$ cat src/rtl/lock_pkg.sv
// rtl/lock_pkg.sv - keypad lock state, key and display character definitions
package lock_pkg;

  typedef enum logic [2:0] {
    LOCKED  = 3'd0,
    INPUT   = 3'd1,
    OPEN    = 3'd2,
    ERR     = 3'd3,
    LOCKOUT = 3'd4
  } lock_state_t;

  localparam logic [3:0] KEY_CONFIRM = 4'd10;
  localparam logic [3:0] KEY_BACK    = 4'd11;
  localparam logic [3:0] KEY_LOCK    = 4'd12;

  localparam logic [4:0] CH_O     = 5'h10;
  localparam logic [4:0] CH_P     = 5'h11;
  localparam logic [4:0] CH_E     = 5'h12;
  localparam logic [4:0] CH_N     = 5'h13;
  localparam logic [4:0] CH_L     = 5'h14;
  localparam logic [4:0] CH_C     = 5'h15;
  localparam logic [4:0] CH_K     = 5'h16;
  localparam logic [4:0] CH_D     = 5'h17;
  localparam logic [4:0] CH_R     = 5'h18;
  localparam logic [4:0] CH_BLANK = 5'h1F;

  // Six 5-bit character codes; element k is display digit k (k=0 leftmost).
  function automatic logic [5:0][4:0] text_for_state(
    input lock_state_t     st,
    input logic [3:0][3:0] entry,
    input logic [2:0]      len,
    input logic [2:0]      fail_cnt
  );
    logic [5:0][4:0] t;
    t = {6{CH_BLANK}};
    case (st)
      LOCKED: begin
        t[0] = CH_L; t[1] = CH_O; t[2] = CH_C;
        t[3] = CH_K; t[4] = CH_E; t[5] = CH_D;
      end
      INPUT: begin
        for (int i = 0; i < 4; i++) begin
          if (i < int'(len)) t[i] = {1'b0, entry[i]};
        end
      end
      OPEN: begin
        t[0] = CH_O; t[1] = CH_P; t[2] = CH_E; t[3] = CH_N;
      end
      ERR, LOCKOUT: begin
        t[0] = CH_E; t[1] = CH_R; t[2] = CH_R;
        t[5] = {2'b00, fail_cnt};
      end
      default: t = {6{CH_BLANK}};
    endcase
    return t;
  endfunction

endpackage

$ cat src/rtl/lock_ctrl.sv
// rtl/lock_ctrl.sv - keypad password lock sequencer driving the 6-digit display bus
module lock_ctrl
  import lock_pkg::*;
#(
  parameter int          SEGMENT_NUM = 6,
  parameter int          W_DATA      = 5,
  parameter logic [15:0] PASSWORD    = 16'h1234,
  parameter int          MAX_FAIL    = 3,
  parameter int          T_OPEN      = 250_000_000,
  parameter int          T_ERR       = 50_000_000,
  parameter int          T_LOCKOUT   = 500_000_000
) (
  input  logic                          clk,
  input  logic                          rst_n,
  input  logic [3:0]                    key_num,
  input  logic                          key_vld,
  output logic [SEGMENT_NUM*W_DATA-1:0] din,
  output logic [SEGMENT_NUM-1:0]        din_vld,
  output logic                          unlock,
  output logic                          alarm
);

  localparam int T_MAX01 = (T_OPEN > T_ERR) ? T_OPEN : T_ERR;
  localparam int T_MAX   = (T_MAX01 > T_LOCKOUT) ? T_MAX01 : T_LOCKOUT;
  localparam int TW      = (T_MAX > 1) ? $clog2(T_MAX) : 1;

  lock_state_t                   state_q, state_d;
  logic [3:0][3:0]               entry_q, entry_d;
  logic [2:0]                    len_q, len_d;
  logic [2:0]                    fail_q, fail_d;
  logic [TW-1:0]                 timer_q, timer_d;
  logic [SEGMENT_NUM*W_DATA-1:0] din_q, din_d;
  logic [SEGMENT_NUM-1:0]        din_vld_q, din_vld_d;
  logic                          unlock_q, unlock_d;
  logic                          alarm_q, alarm_d;

  logic key_digit;
  logic pw_match;

  assign key_digit = key_vld && (key_num <= 4'd9);
  assign pw_match  = (len_q == 3'd4) &&
                     ({entry_q[0], entry_q[1], entry_q[2], entry_q[3]} == PASSWORD);

  // Next-state, entry buffer, failure count, shared timer and registered display outputs.
  always_comb begin
    state_d   = state_q;
    entry_d   = entry_q;
    len_d     = len_q;
    fail_d    = fail_q;
    timer_d   = timer_q;
    din_d     = text_for_state(state_q, entry_q, len_q, fail_q);
    din_vld_d = '1;
    unlock_d  = (state_q == OPEN);
    alarm_d   = (state_q == LOCKOUT);

    case (state_q)
      LOCKED: begin
        if (key_digit) begin
          state_d    = INPUT;
          entry_d[0] = key_num;
          len_d      = 3'd1;
        end
      end
      INPUT: begin
        if (key_digit) begin
          if (len_q < 3'd4) begin
            entry_d[len_q[1:0]] = key_num;
            len_d               = len_q + 3'd1;
          end
        end else if (key_vld && key_num == KEY_BACK) begin
          if (len_q > 3'd1) len_d = len_q - 3'd1;
          else state_d = LOCKED;
        end else if (key_vld && key_num == KEY_LOCK) begin
          state_d = LOCKED;
        end else if (key_vld && key_num == KEY_CONFIRM) begin
          if (pw_match) begin
            state_d = OPEN;
            fail_d  = 3'd0;
          end else begin
            state_d = ERR;
            if (fail_q < 3'(MAX_FAIL)) fail_d = fail_q + 3'd1;
          end
        end
      end
      OPEN: begin
        if (timer_q == TW'(T_OPEN - 1) || (key_vld && key_num == KEY_LOCK)) state_d = LOCKED;
      end
      ERR: begin
        if (timer_q == TW'(T_ERR - 1)) state_d = (fail_q == 3'(MAX_FAIL)) ? LOCKOUT : LOCKED;
      end
      LOCKOUT: begin
        if (timer_q == TW'(T_LOCKOUT - 1)) begin
          state_d = LOCKED;
          fail_d  = 3'd0;
        end
      end
      default: state_d = LOCKED;
    endcase

    if (state_d != state_q) begin
      timer_d = '0;
      if (state_d == LOCKED || state_d == OPEN || state_d == ERR) begin
        entry_d = '0;
        len_d   = 3'd0;
      end
    end else if (state_q == OPEN || state_q == ERR || state_q == LOCKOUT) begin
      timer_d = timer_q + TW'(1);
    end else begin
      timer_d = '0;
    end
  end

  // State and output registers; reset clears everything including the failure count.
  always_ff @(posedge clk or negedge rst_n) begin
    if (!rst_n) begin
      state_q   <= LOCKED;
      entry_q   <= '0;
      len_q     <= 3'd0;
      fail_q    <= 3'd0;
      timer_q   <= '0;
      din_q     <= {SEGMENT_NUM{CH_BLANK}};
      din_vld_q <= '0;
      unlock_q  <= 1'b0;
      alarm_q   <= 1'b0;
    end else begin
      state_q   <= state_d;
      entry_q   <= entry_d;
      len_q     <= len_d;
      fail_q    <= fail_d;
      timer_q   <= timer_d;
      din_q     <= din_d;
      din_vld_q <= din_vld_d;
      unlock_q  <= unlock_d;
      alarm_q   <= alarm_d;
    end
  end

  assign din     = din_q;
  assign din_vld = din_vld_q;
  assign unlock  = unlock_q;
  assign alarm   = alarm_q;

endmodule
$ cat config.mk
export PLATFORM = ihp-sg13g2
export DESIGN_NAME = lock_ctrl
export DESIGN_NICKNAME = d
export VERILOG_FILES = /design/src/rtl/lock_pkg.sv /design/src/rtl/lock_ctrl.sv
export SDC_FILE = /design/constraint.sdc
export NUM_CORES = 1
export LEC_CHECK = 0
export BUFFER_PORTS_ARGS = -buffer_cell sg13g2_buf_2
export CAP_MARGIN = 25
export CORE_ASPECT_RATIO = 1.4
export CORE_MARGIN = 25
export CORE_UTILIZATION = 55
export DETAILED_ROUTE_END_ITERATION = 10
export GPL_TIMING_DRIVEN = 1
export HOLD_SLACK_MARGIN = 0.02
export PLACE_DENSITY = 0.77
export SYNTH_ARGS = -nofsm -noshare
export SYNTH_HDL_FRONTEND = slang
export SYNTH_SLANG_ARGS = --single-unit
$ cat constraint.sdc
create_clock -name clk -period 1.9 [get_ports clk]
set_input_delay 0.38 -clock clk [delete_from_list [all_inputs] [get_ports clk]]
set_output_delay 0.38 -clock clk [all_outputs]
set_load 0.1 [all_outputs]
# Word level (Yosys, flattened, before mapping)
# Index checks and enable logic that the tools add are counted.
# word_totals
register_bits	87
output_inout_bits	38
# classes
addsub	4
magnitude_cmp	10
eq_ne	22
mux	48
reduce_logical	16
# op_table
cell	count
$mux 3	24
$mux 16	4
$pmux 15 s4	1
$mux 29	2
$add 29x1->29 const B	1
$eq 29x26->1 const B	1
$eq 29x28->1 const B	1
$eq 29x29->1 const B	1
$mux 5	4
$bwmux 16	1
$eq 16x13->1 const B	1
$eq 3x2->1 const B	5
$pmux 3 s5	1
$pmux 5 s3	1
$eq 4x4->1 const B	3
$mux 12	1
$mux 4	3
$pmux 3 s2	2
$pmux 5 s2	1
$demux 4 s2	1
$ne 2x2->1 const B	4
$pmux 4 s2	1
$reduce_and 7->1	1
$add 3x1->3 const B	2
20 further kinds	33

# Depth between registers and ports, before layout
# Gate-level depths: netlist of run 1.
# depth
depth_word	13
depth_mapped	12
ltp_nobuf	7

# Worst setup path after synthesis of run 1
# OpenSTA, ideal clock, no wires.
# synth_path
path_kind	register to register
from	register timer_q[0]
to	register entry_q[2] (netlist name)
setup_time_ps	118
arrival_ps	1462
t_required_ps	1782
path_slack_ps	320
path_stages_with_launch	13
n_path_buf	5
path_cell_list	dfrbpq_1 > buf_8 > and4_1 > buf_8 > and3_1 > buf_2 > nand4_1 > a22oi_1 > a221oi_1 > a22oi_1 > buf_8 > buf_16 > nor2b_2
# synth_rtl
element	line	text
start, declared	lock_ctrl.sv:31	logic [TW-1:0] timer_q, timer_d;
start signal, assigned	lock_ctrl.sv:130	timer_q <= timer_d;
end signal, assigned	lock_ctrl.sv:127	entry_q <= entry_d;
end, declared	lock_ctrl.sv:28	logic [3:0][3:0] entry_q, entry_d;

==> results of run 1 <==
[worst min-delay path, delay by kind of cell]
| kind | cells | cell delay [ps] |
|---|---|---|
| and+or+nand+nor | 1 | 30 |
| buffers and inverters | 1 | 80 |
| AOI/OAI and AO/OA | 1 | 70 |
[worst max path at each step]
stage                from           to  slack (ps)
5_1_grt          len_q[0]  entry_q[14]          -8
3_3_place_gp   key_num[3]   entry_q[6]         160
3_5_place_dp   timer_q[0]  entry_q[14]         -70
6_report         len_q[0]  entry_q[14]          90
4_1_cts        timer_q[0]  entry_q[14]          70
2_1_floorplan  timer_q[0]   entry_q[2]         320
[metal layers]
metal	vias to the layer above	part of all wire (%)
Metal1	1768	-
Metal2	1455	57
Metal3	120	37
Metal4	0	6.0
Metal5	-	0
[cell families (layout without fill, tap and decap cells)]
logic type	after synthesis	in the layout	share of synthesized area, %
simple gates	224	224	25.74
xor+xnor	29	29	5.389
other cells	1	3	0.09292
mux	9	9	2.091
flops	83	83	52.06
buf+inv	83	164	8.455
compound gates	51	51	6.177
[area by class of cell]
class	count	area, um^2	share of cell area [%]
sequential	83	4066	47.05
multi-input combinational	313	3101	35.88
timing repair buffer	91	754.8	8.734
clock buffer	17	391.9	4.535
inverter	43	235.9	2.729
clock inverter	13	70.76	0.8188
tie	3	21.77	0.2519
[synthesized netlist by cell type (all sizes together), types with 8 or more instances]
master / number
xor2: 15
inv: 43
buf: 40
nand3: 14
nand4: 14
mux2: 9
nand2: 32
o21ai: 22
xnor2: 14
and2: 10
nor2b: 29
dfrbpq: 83
nor2: 77
or2: 8
a21oi: 23
nor3: 10
[state kept, by name (all words and copies together) (netlist names)]
register / count
fail_q: 3
unlock: 1
len_q: 3
timer_q: 29
din_vld: 1
entry_q: 16
state_q: 3
alarm: 1
din: 26
[power by group through the flow]
stage,Clock [uW],Combinational (uW),Sequential (uW)
detailed placement,0,2090,3070
global route,1200,2270,3070
finish,1110,2110,3040
floorplan,0,1780,3030
global placement,0,2070,3060
CTS,1120,2110,3040
[metrics by stage]
stage               hold WS, ps  cell area [um^2]  utilization [%]  setup TNS (ps)
finish                    271.9              8642            63.61               0
global route              244.3              8642            63.61          -17.94
CTS                       262.3              8584            63.18               0
detailed placement        280.7              8101            59.63          -396.9
global placement          273.2              8094            59.58               0
floorplan                 249.0              7826                -               0
[layout by cell type, fill, tap and decap left out, types with 15 or more instances in the layout]
cell,n
o21ai_1,22
nand2_1,32
xor2_1,15
inv_1,55
a21oi_1,23
nor2_1,76
buf_1,45
nor2b_1,19
buf_8,16
buf_2,44
dfrbpq_1,83
[timing repair]
item                       CTS  global route
gates resized for setup      2             3
hold endpoints to repair     0             0
cloned                       0             0
setup endpoints to repair    8            24
setup buffers                1             6
pin swaps                    1             4
==> run metrics, run 1 <==
outcome finished, violations left; failing checks max-fanout violations; Hold Path Class input port to register; cells along the critical path nor2_1 > nand4_1 > buf_2 > nor4_2 > a221oi_1 > or4_1 > a22oi_1 > buf_4 > buf_2 > a21oi_1; Worst EP required ~2100 ps; clk_skew 3.897 ps; Fill cells between 600 and 700; ANT cells 0; Routed Antenna Nets 0; Power Total 6254 uW; worst slew pin tran 298.4 ps; max incr delay on CP 260 ps; CTS root buf buf_4; Synth Instances 480; port bufs between 40 and 50; Initial Util roughly 57%; Peak Freq 0.5511 GHz; share of cells above drive strength 1 about 14%; CTS max path bufs 2; Final period util 95.50%; drt total wl 12930 um; core area 0.01359 mm^2; grt Metal4 use 0.07893%; Vias 3343; Worst Hold Depth 3; crit-path most repeated cell buf_2; Max Transition Viols Final 0; Metal2 Use GR 17.77%; wire length per cell 22.96 um; post-synthesis sequential area ratio 52.06%; Metal2 Wirelength 7327 um; setup ws final 85.58 ps; Tot GR Track Use approximately 6.4%; Buf+Inv Stages, Crit Path 3; switching pwr about 2100 uW; vias in the first global route 3144; Internal Power 4144 uW; dpl hpwl 10260 um; Hold EP entry_q[6]; Leak 0.3500 uW; Worst-Skew Late Latency about 340 ps; total grt overflow 0; clock power share 17.7%; Main synth FF type dfrbpq_1; largest net degree at the start of global routing 17; Final Setup Violations 0; Switching Share 33.73%; critical path launch point type register; critical path type register to register; R2R depth 10; Layout Nets ~560; post-synthesis average cell area 16.27 um^2; num ports 45; WP data arrival 2030 ps; non-filler cells, final between 500 and 600; Num CTS Buffers 17; Sink Count between 80 and 90; max-cap viol count 0; register bit total from synthesis 83; Critical R2R Launch len_q[0]; Reg-to-Reg End entry_q[14]; FF-to-FF setup slack about 86 ps; die area 0.02879 mm^2; Rows 36; Metal3 Usage GRT 8.539%; delay-heaviest family, CP simple AND/OR/NAND/NOR gates; worst hold start key_num[2]; dominant cells by area after synthesis dfrbpq_1 (52%), nor2_1 (7.1%), nand2_1 (3.0%), inv_1 (2.9%), xor2_1 (2.8%); die extent in y 191.0 um; vias per cell 5.938; 1st-iter DRT viols 236; post-synth top area cell dfrbpq_1; hold_buf cts 0; initial antenna violation count 0; first-pass GRT wire length roughly 20000 um; Setup crit end kind register; Setup WS pre-CTS -66.14 ps; P per Cell Area 723.7 mW/mm^2; Mapped Area 0.007811 mm^2; placer congestion estimate 0.4823; pins over their fanout limit 1; Crit-path slowest cell dfrbpq_1; Metal4 wire length 775 um; Synth cell types 34; CP Max Fanout 8; final hold viol count 0; P&R area growth vs syn 10.64%; fin crit period 1814 ps; Yosys warning count 1; Peak VDD IR slightly above 8 mV; Tapcells 0; sequential share of power between 40% and 50%; Max-Slew Margin vs Limit 88.10%; first drt pass iteration count 4; H-tree levels 4; CTS tree done; Synth top area share 52.06%; grt peak-use layer Metal2; clock-pin slew on the worst setup and hold paths approximately 40 ps; Stages on worst setup path 10; Placed Instances 526; Die W 150.7 um; # DRC 0; power share of the combinational group 33.7%; Metal3 wire len 4825 um
Note: power is estimated with default switching activity, not from simulation.
==> run 2, diff against run 1 <==
--- a/config.mk
+++ b/config.mk
@@ -12,8 +12,9 @@
 export CORE_UTILIZATION = 55
 export DETAILED_ROUTE_END_ITERATION = 10
 export GPL_TIMING_DRIVEN = 1
-export HOLD_SLACK_MARGIN = 0.02
+export HOLD_SLACK_MARGIN = 0.15
 export PLACE_DENSITY = 0.77
+export REMOVE_ABC_BUFFERS = 1
 export SYNTH_ARGS = -nofsm -noshare
 export SYNTH_HDL_FRONTEND = slang
 export SYNTH_SLANG_ARGS = --single-unit
==> constraint.sdc (replaced) <==
create_clock -name clk -period 1.9 [get_ports clk]
set_input_delay 0.19 -clock clk [delete_from_list [all_inputs] [get_ports clk]]
set_output_delay 0.19 -clock clk [all_outputs]
set_load 0.1 [all_outputs]
==> run 2 against run 1 <==
Worst hold slack worse by 94 ps; cell count down 0.53%; sequential share of layout area up 0.079 points; the flow still finishes with violations (max-fanout violations); first-iteration DRC count down 19%; clock skew up 9.8 ps; critical path depth unchanged; cell area down 0.17%; maximum frequency up 3.0%; wire length down 0.47%.
==> run metrics, run 2 (synthesis results as in run 1) <==
Initial Util between 50% and 60%; Tapcells 0; initial antenna violation count 0; wire length per cell roughly 23 um; Max-Slew Margin vs Limit 87.53%; CTS tree done; placer congestion estimate approximately 0.48; non-filler cells, final 560; drt total wl 12870 um; Reg-to-Reg End timer_q[4]; share of cells above drive strength 1 13.75%; Layout Nets 556; die area 0.02879 mm^2; Setup crit end kind register; R2R depth 10; Setup WS pre-CTS 97.94 ps; Max Transition Viols Final 0; clk_skew 13.71 ps; Peak Freq 0.5677 GHz; Vias roughly 3300; Final Setup Violations 0; H-tree levels 4; P per Cell Area 725.3 mW/mm^2; Rows 36; Peak VDD IR 7.688 mV; Switching Share 33.76%; vias in the first global route 3253; Placed Instances 521; 1st-iter DRT viols 191; dpl hpwl between 10000 and 15000 um; outcome finished, violations left; Num CTS Buffers 17; FF-to-FF setup slack 140 ps; Worst EP required 2120 ps; Worst Hold Depth 3; CP Max Fanout 8; ANT cells 0; grt peak-use layer Metal2; port bufs 42; WP data arrival between 1500 and 2000 ps; failing checks max-fanout violations; Post-Route Setup TNS 0 ps; Leak between 0.3 and 0.4 uW; sequential share of power 48.7%; clock-pin slew on the worst setup and hold paths 40 ps; register name with the most flops timer_q; switching pwr between 2000 and 2500 uW; fin crit period between 1500 and 2000 ps; first-pass GRT wire length 20310 um; Util after Layout 63.50%; max-cap viol count 0; Tot GR Track Use between 6 and 7%; Metal2 Use GR 17.68%; final hold viol count 0; post-cts gate resize count 0; power share of the combinational group 33.6%; die extent in y 191.0 um; Metal3 Usage GRT between 8 and 9%; P&R area growth vs syn 10.45%; Final period util between 90% and 100%; vias per cell 5.929; pins over their fanout limit 1; CTS root buf buf_4; max reg flops 29; Hold EP entry_q[12]; num ports 45; critical path launch point type register; commonest cells after routing, fill and taps aside dfrbpq_1 (83), nor2_1 (76), inv_1 (55); core area 0.01359 mm^2; Internal Power 4145 uW; critical path type register to register; Critical R2R Launch timer_q[0]; Die W between 150 and 200 um; total grt overflow 0; grt Metal4 use 0.1894%; Hold Path Class input port to register; CTS max path bufs 2; clock power share 17.7%; Routed Antenna Nets 0; commonest non-fill, non-tap cell in the layout dfrbpq_1; Worst-Skew Late Latency 350 ps; Sink Count slightly above 80; setup ws final 138.4 ps; first drt pass iteration count 4; # DRC 0; worst hold start key_num[0]; largest net degree at the start of global routing 17; worst slew pin tran 312.8 ps
-- run 2: cell count changes in the layout (fill, tap and decap cells not counted), moves of 2 or more --
cell and change:
dlygate4sd3_1 +4, nor4_2 -2, nor4_1 +2, buf_1 -7
-- run 2: area by class of cell --
cell class                      count  area, um^2
Tie cell                            3       21.77
Fill cell                         724        4959
Inverter                           43       235.9
Timing Repair Buffer               88       763.9
Clock inverter                     13       70.76
Clock buffer                       17       391.9
Sequential cell                    83        4066
Multi-Input combinational cell    313        3077
-- run 2: critical path: stages (launching register included) --
cell	delay, ps
dfrbpq_1	240
and4_1	220
and3_1	180
nand4_1	170
buf_1	130
o21ai_1	120
a221oi_1	80
nand3_1	70
buf_1	170
buf_1	190
nor2_1	70
-- run 2: worst max-delay path by stage --
stage | from | to
global route | timer_q[0] | timer_q[3]
CTS | timer_q[0] | entry_q[7]
finish | timer_q[0] | timer_q[4]
global placement | timer_q[0] | len_q[1]
detailed placement | timer_q[0] | entry_q[7]
floorplan | din_vld[0] | din_vld[0]
-- run 2: layer usage --
layer,part of all wire (%),routed length [um]
Metal4,5.0,643
Metal5,0.19,25
Metal2,58,7423
Metal3,37,4774
-- run 2: power by group through the flow --
stage               logic [uW]  registers [uW]  clock network, uW
detailed placement        2070            3070                  0
floorplan                 1510            3100                  0
global route              2250            3080               1200
finish                    2100            3050               1110
global placement          2040            3060                  0
CTS                       2080            3050               1130
-- run 2: repair_timing --
item / 4_1_cts / 5_1_grt
endpoints found under the hold margin: 6 / 0
hold buffers: 4 / 0
setup buffers: 0 / 5
endpoints found under the setup margin: 0 / 24
-- run 2: metrics by stage --
| step | instance area, um^2 | total power (uW) | hold slack, ps |
|---|---|---|---|
| 2_1_floorplan | 7401 | 4610 | 249.0 |
| 3_3_place_gp | 8061 | 5106 | 271.2 |
| 3_5_place_dp | 8061 | 5143 | 280.3 |
| 4_1_cts | 8589 | 6262 | 156.0 |
| 5_1_grt | 8627 | 6534 | 167.6 |
| 6_report | 8627 | 6257 | 177.7 |
==> run 3, diff against run 2 <==
--- a/config.mk
+++ b/config.mk
@@ -5,15 +5,15 @@
 export SDC_FILE = /design/constraint.sdc
 export NUM_CORES = 1
 export LEC_CHECK = 0
-export BUFFER_PORTS_ARGS = -buffer_cell sg13g2_buf_2
 export CAP_MARGIN = 25
 export CORE_ASPECT_RATIO = 1.4
 export CORE_MARGIN = 25
 export CORE_UTILIZATION = 55
 export DETAILED_ROUTE_END_ITERATION = 10
+export DONT_BUFFER_PORTS = 1
 export GPL_TIMING_DRIVEN = 1
 export HOLD_SLACK_MARGIN = 0.15
-export PLACE_DENSITY = 0.77
+export PLACE_DENSITY = 0.73
 export REMOVE_ABC_BUFFERS = 1
 export SYNTH_ARGS = -nofsm -noshare
 export SYNTH_HDL_FRONTEND = slang
==> run 3 against run 2 <==
Cell area decreased by 3.9%; core utilization decreased by 2.5 points; cell count decreased by 8.8%; setup slack about the same; highest routed layer is now Metal4; sequential share of layout area increased by 1.9 points; the run still ends with max-fanout violations unresolved; power decreased by 1.8%; largest cell class unchanged; critical endpoint is now entry_q[7]; largest power group unchanged.
==> run metrics, run 3 (synthesis results as in run 1) <==
Peak VDD IR between 10 and 15 mV; Metal2 Wirelength 7271 um; first drt pass iteration count 4; Post-Route Setup TNS 0 ps; critical path launch point type register; H-tree levels 4; CP Max Fanout 8; P&R area growth vs syn 6.132%; Rows 36; Routed Antenna Nets 0; CTS tree done; commonest cells after routing, fill and taps aside dfrbpq_1 (83), nor2_1 (76), inv_1 (55); ANT cells 0; post-cts gate resize count 0; placer congestion estimate 0.4692; Vias ~3200; fin crit period ~1800 ps; max reg flops 29; Leak between 0.3 and 0.4 uW; WP data arrival slightly below 2000 ps; Initial Util 57.49%; 1st-iter DRT viols 204; Fill cells 698; RSZ-0062 raised after global routing false; Cell Area, Placed roughly 0.0077 mm^2; Peak Freq approximately 0.57 GHz; cell area after layout 0.008290 mm^2; clock-pin slew on the worst setup and hold paths 30 ps; clk_skew 4.843 ps; outcome finished, violations left; failing checks max-fanout violations; largest net degree at the start of global routing 84; max-cap viol count 0; vias per cell 6.221; first-pass GRT wire length 20710 um; Metal4 wire length around 970 um; dpl hpwl 9618 um; Max-Slew Margin vs Limit 81.60%; initial antenna violation count 0; Tot GR Track Use under 10%; Die W 150.7 um; setup ws final 138.3 ps; Worst EP required between 2000 and 2500 ps; CTS root buf buf_4; Worst-Skew Late Latency between 300 and 400 ps; core area 0.01359 mm^2; Max Transition Viols Final 0; pins over their fanout limit 2; Sink Count between 80 and 90; Metal3 wire len roughly 4800 um; die area 0.02879 mm^2; wire length per cell about 26 um; share of cells above drive strength 1 7.436%; port bufs 0; Hold Path Class input port to register; num ports 45; multi-input logic area 0.003077 mm^2; drt total wl 13070 um; total grt overflow 0; die extent in y 191.0 um; Setup crit end kind register; register name with the most flops timer_q; CTS max path bufs 2; worst slew pin tran 461.4 ps; Layout Nets approximately 510; Final period util 92.72%; vias in the first global route between 3000 and 4000; Final Setup Violations 0; commonest non-fill, non-tap cell in the layout dfrbpq_1; Num CTS Buffers 17; # DRC 0; critical path type register to register; Setup WS pre-CTS 104.5 ps; Tapcells 0; final hold viol count 0; FF+latch area 0.004066 mm^2; P per Cell Area 741.5 mW/mm^2
run 3: final cells by class:
cell class,count,share of cell area [%]
Clock buffer,17,4.728
Clock inverter,13,0.8536
Inverter,43,2.845
Multi-Input combinational cell,313,37.12
Sequential cell,83,49.05
Tie cell,3,0.2626
Timing Repair Buffer,39,5.143
run 3: repair_timing:
item	CTS	global route
setup buffers	0	2
hold buffers	5	2
endpoints found under the hold margin	102	83
setup endpoints to repair	0	10
run 3: worst paths after layout:
check                      slack (ps)  cells after the start          end         from
hold / removal                    200                      4   state_q[1]   key_num[0]
setup reg to reg                  140                      9   entry_q[7]   timer_q[0]
max in group asynchronous        1290                      2       din[0]        rst_n
min in group asynchronous         570                      2  timer_q[23]        rst_n
hold reg to reg                   280                      1      din[16]  entry_q[13]
setup / recovery                  140                      9   entry_q[7]   timer_q[0]
run 3: report_power, final:
| part | total [uW] | switching, uW | internal [uW] |
|---|---|---|---|
| logic | 1970 | 1490 | 480 |
| registers | 3060 | 154 | 2910 |
| clock network | 1110 | 457 | 656 |
| total | 6150 | 2100 | 4040 |
run 3: per-layer routing:
metal | vias to the layer above | track usage, % | share of wire (%)
Metal1 | 1660 | - | -
Metal3 | 109 | 8.439 | 37
Metal5 | - | 0 | 0
Metal4 | 0 | 0.6314 | 7.4
Metal2 | 1410 | 18.03 | 56
run 3: metrics by stage:
stage / hold WS [ps] / util, % / cells / power [uW]
after floorplan: 249.0 / - / 442 / 4610
after global placement: 276.2 / 56.44 / 472 / 4983
after detailed placement: 283.1 / 56.44 / 472 / 5011
after CTS: -28.96 / 60.44 / 507 / 6143
after global routing: 197.1 / 61.02 / 511 / 6428
final: 195.8 / 61.02 / 511 / 6147
run 3: worst max-delay path: stages (launching register included):
cell and delay, ps:
dfrbpq_1 240, and4_1 220, and3_1 190, nand4_1 260
a22oi_1 170, a221oi_1 120, a22oi_1 120, buf_2 120
buf_2 150, nor2_1 60
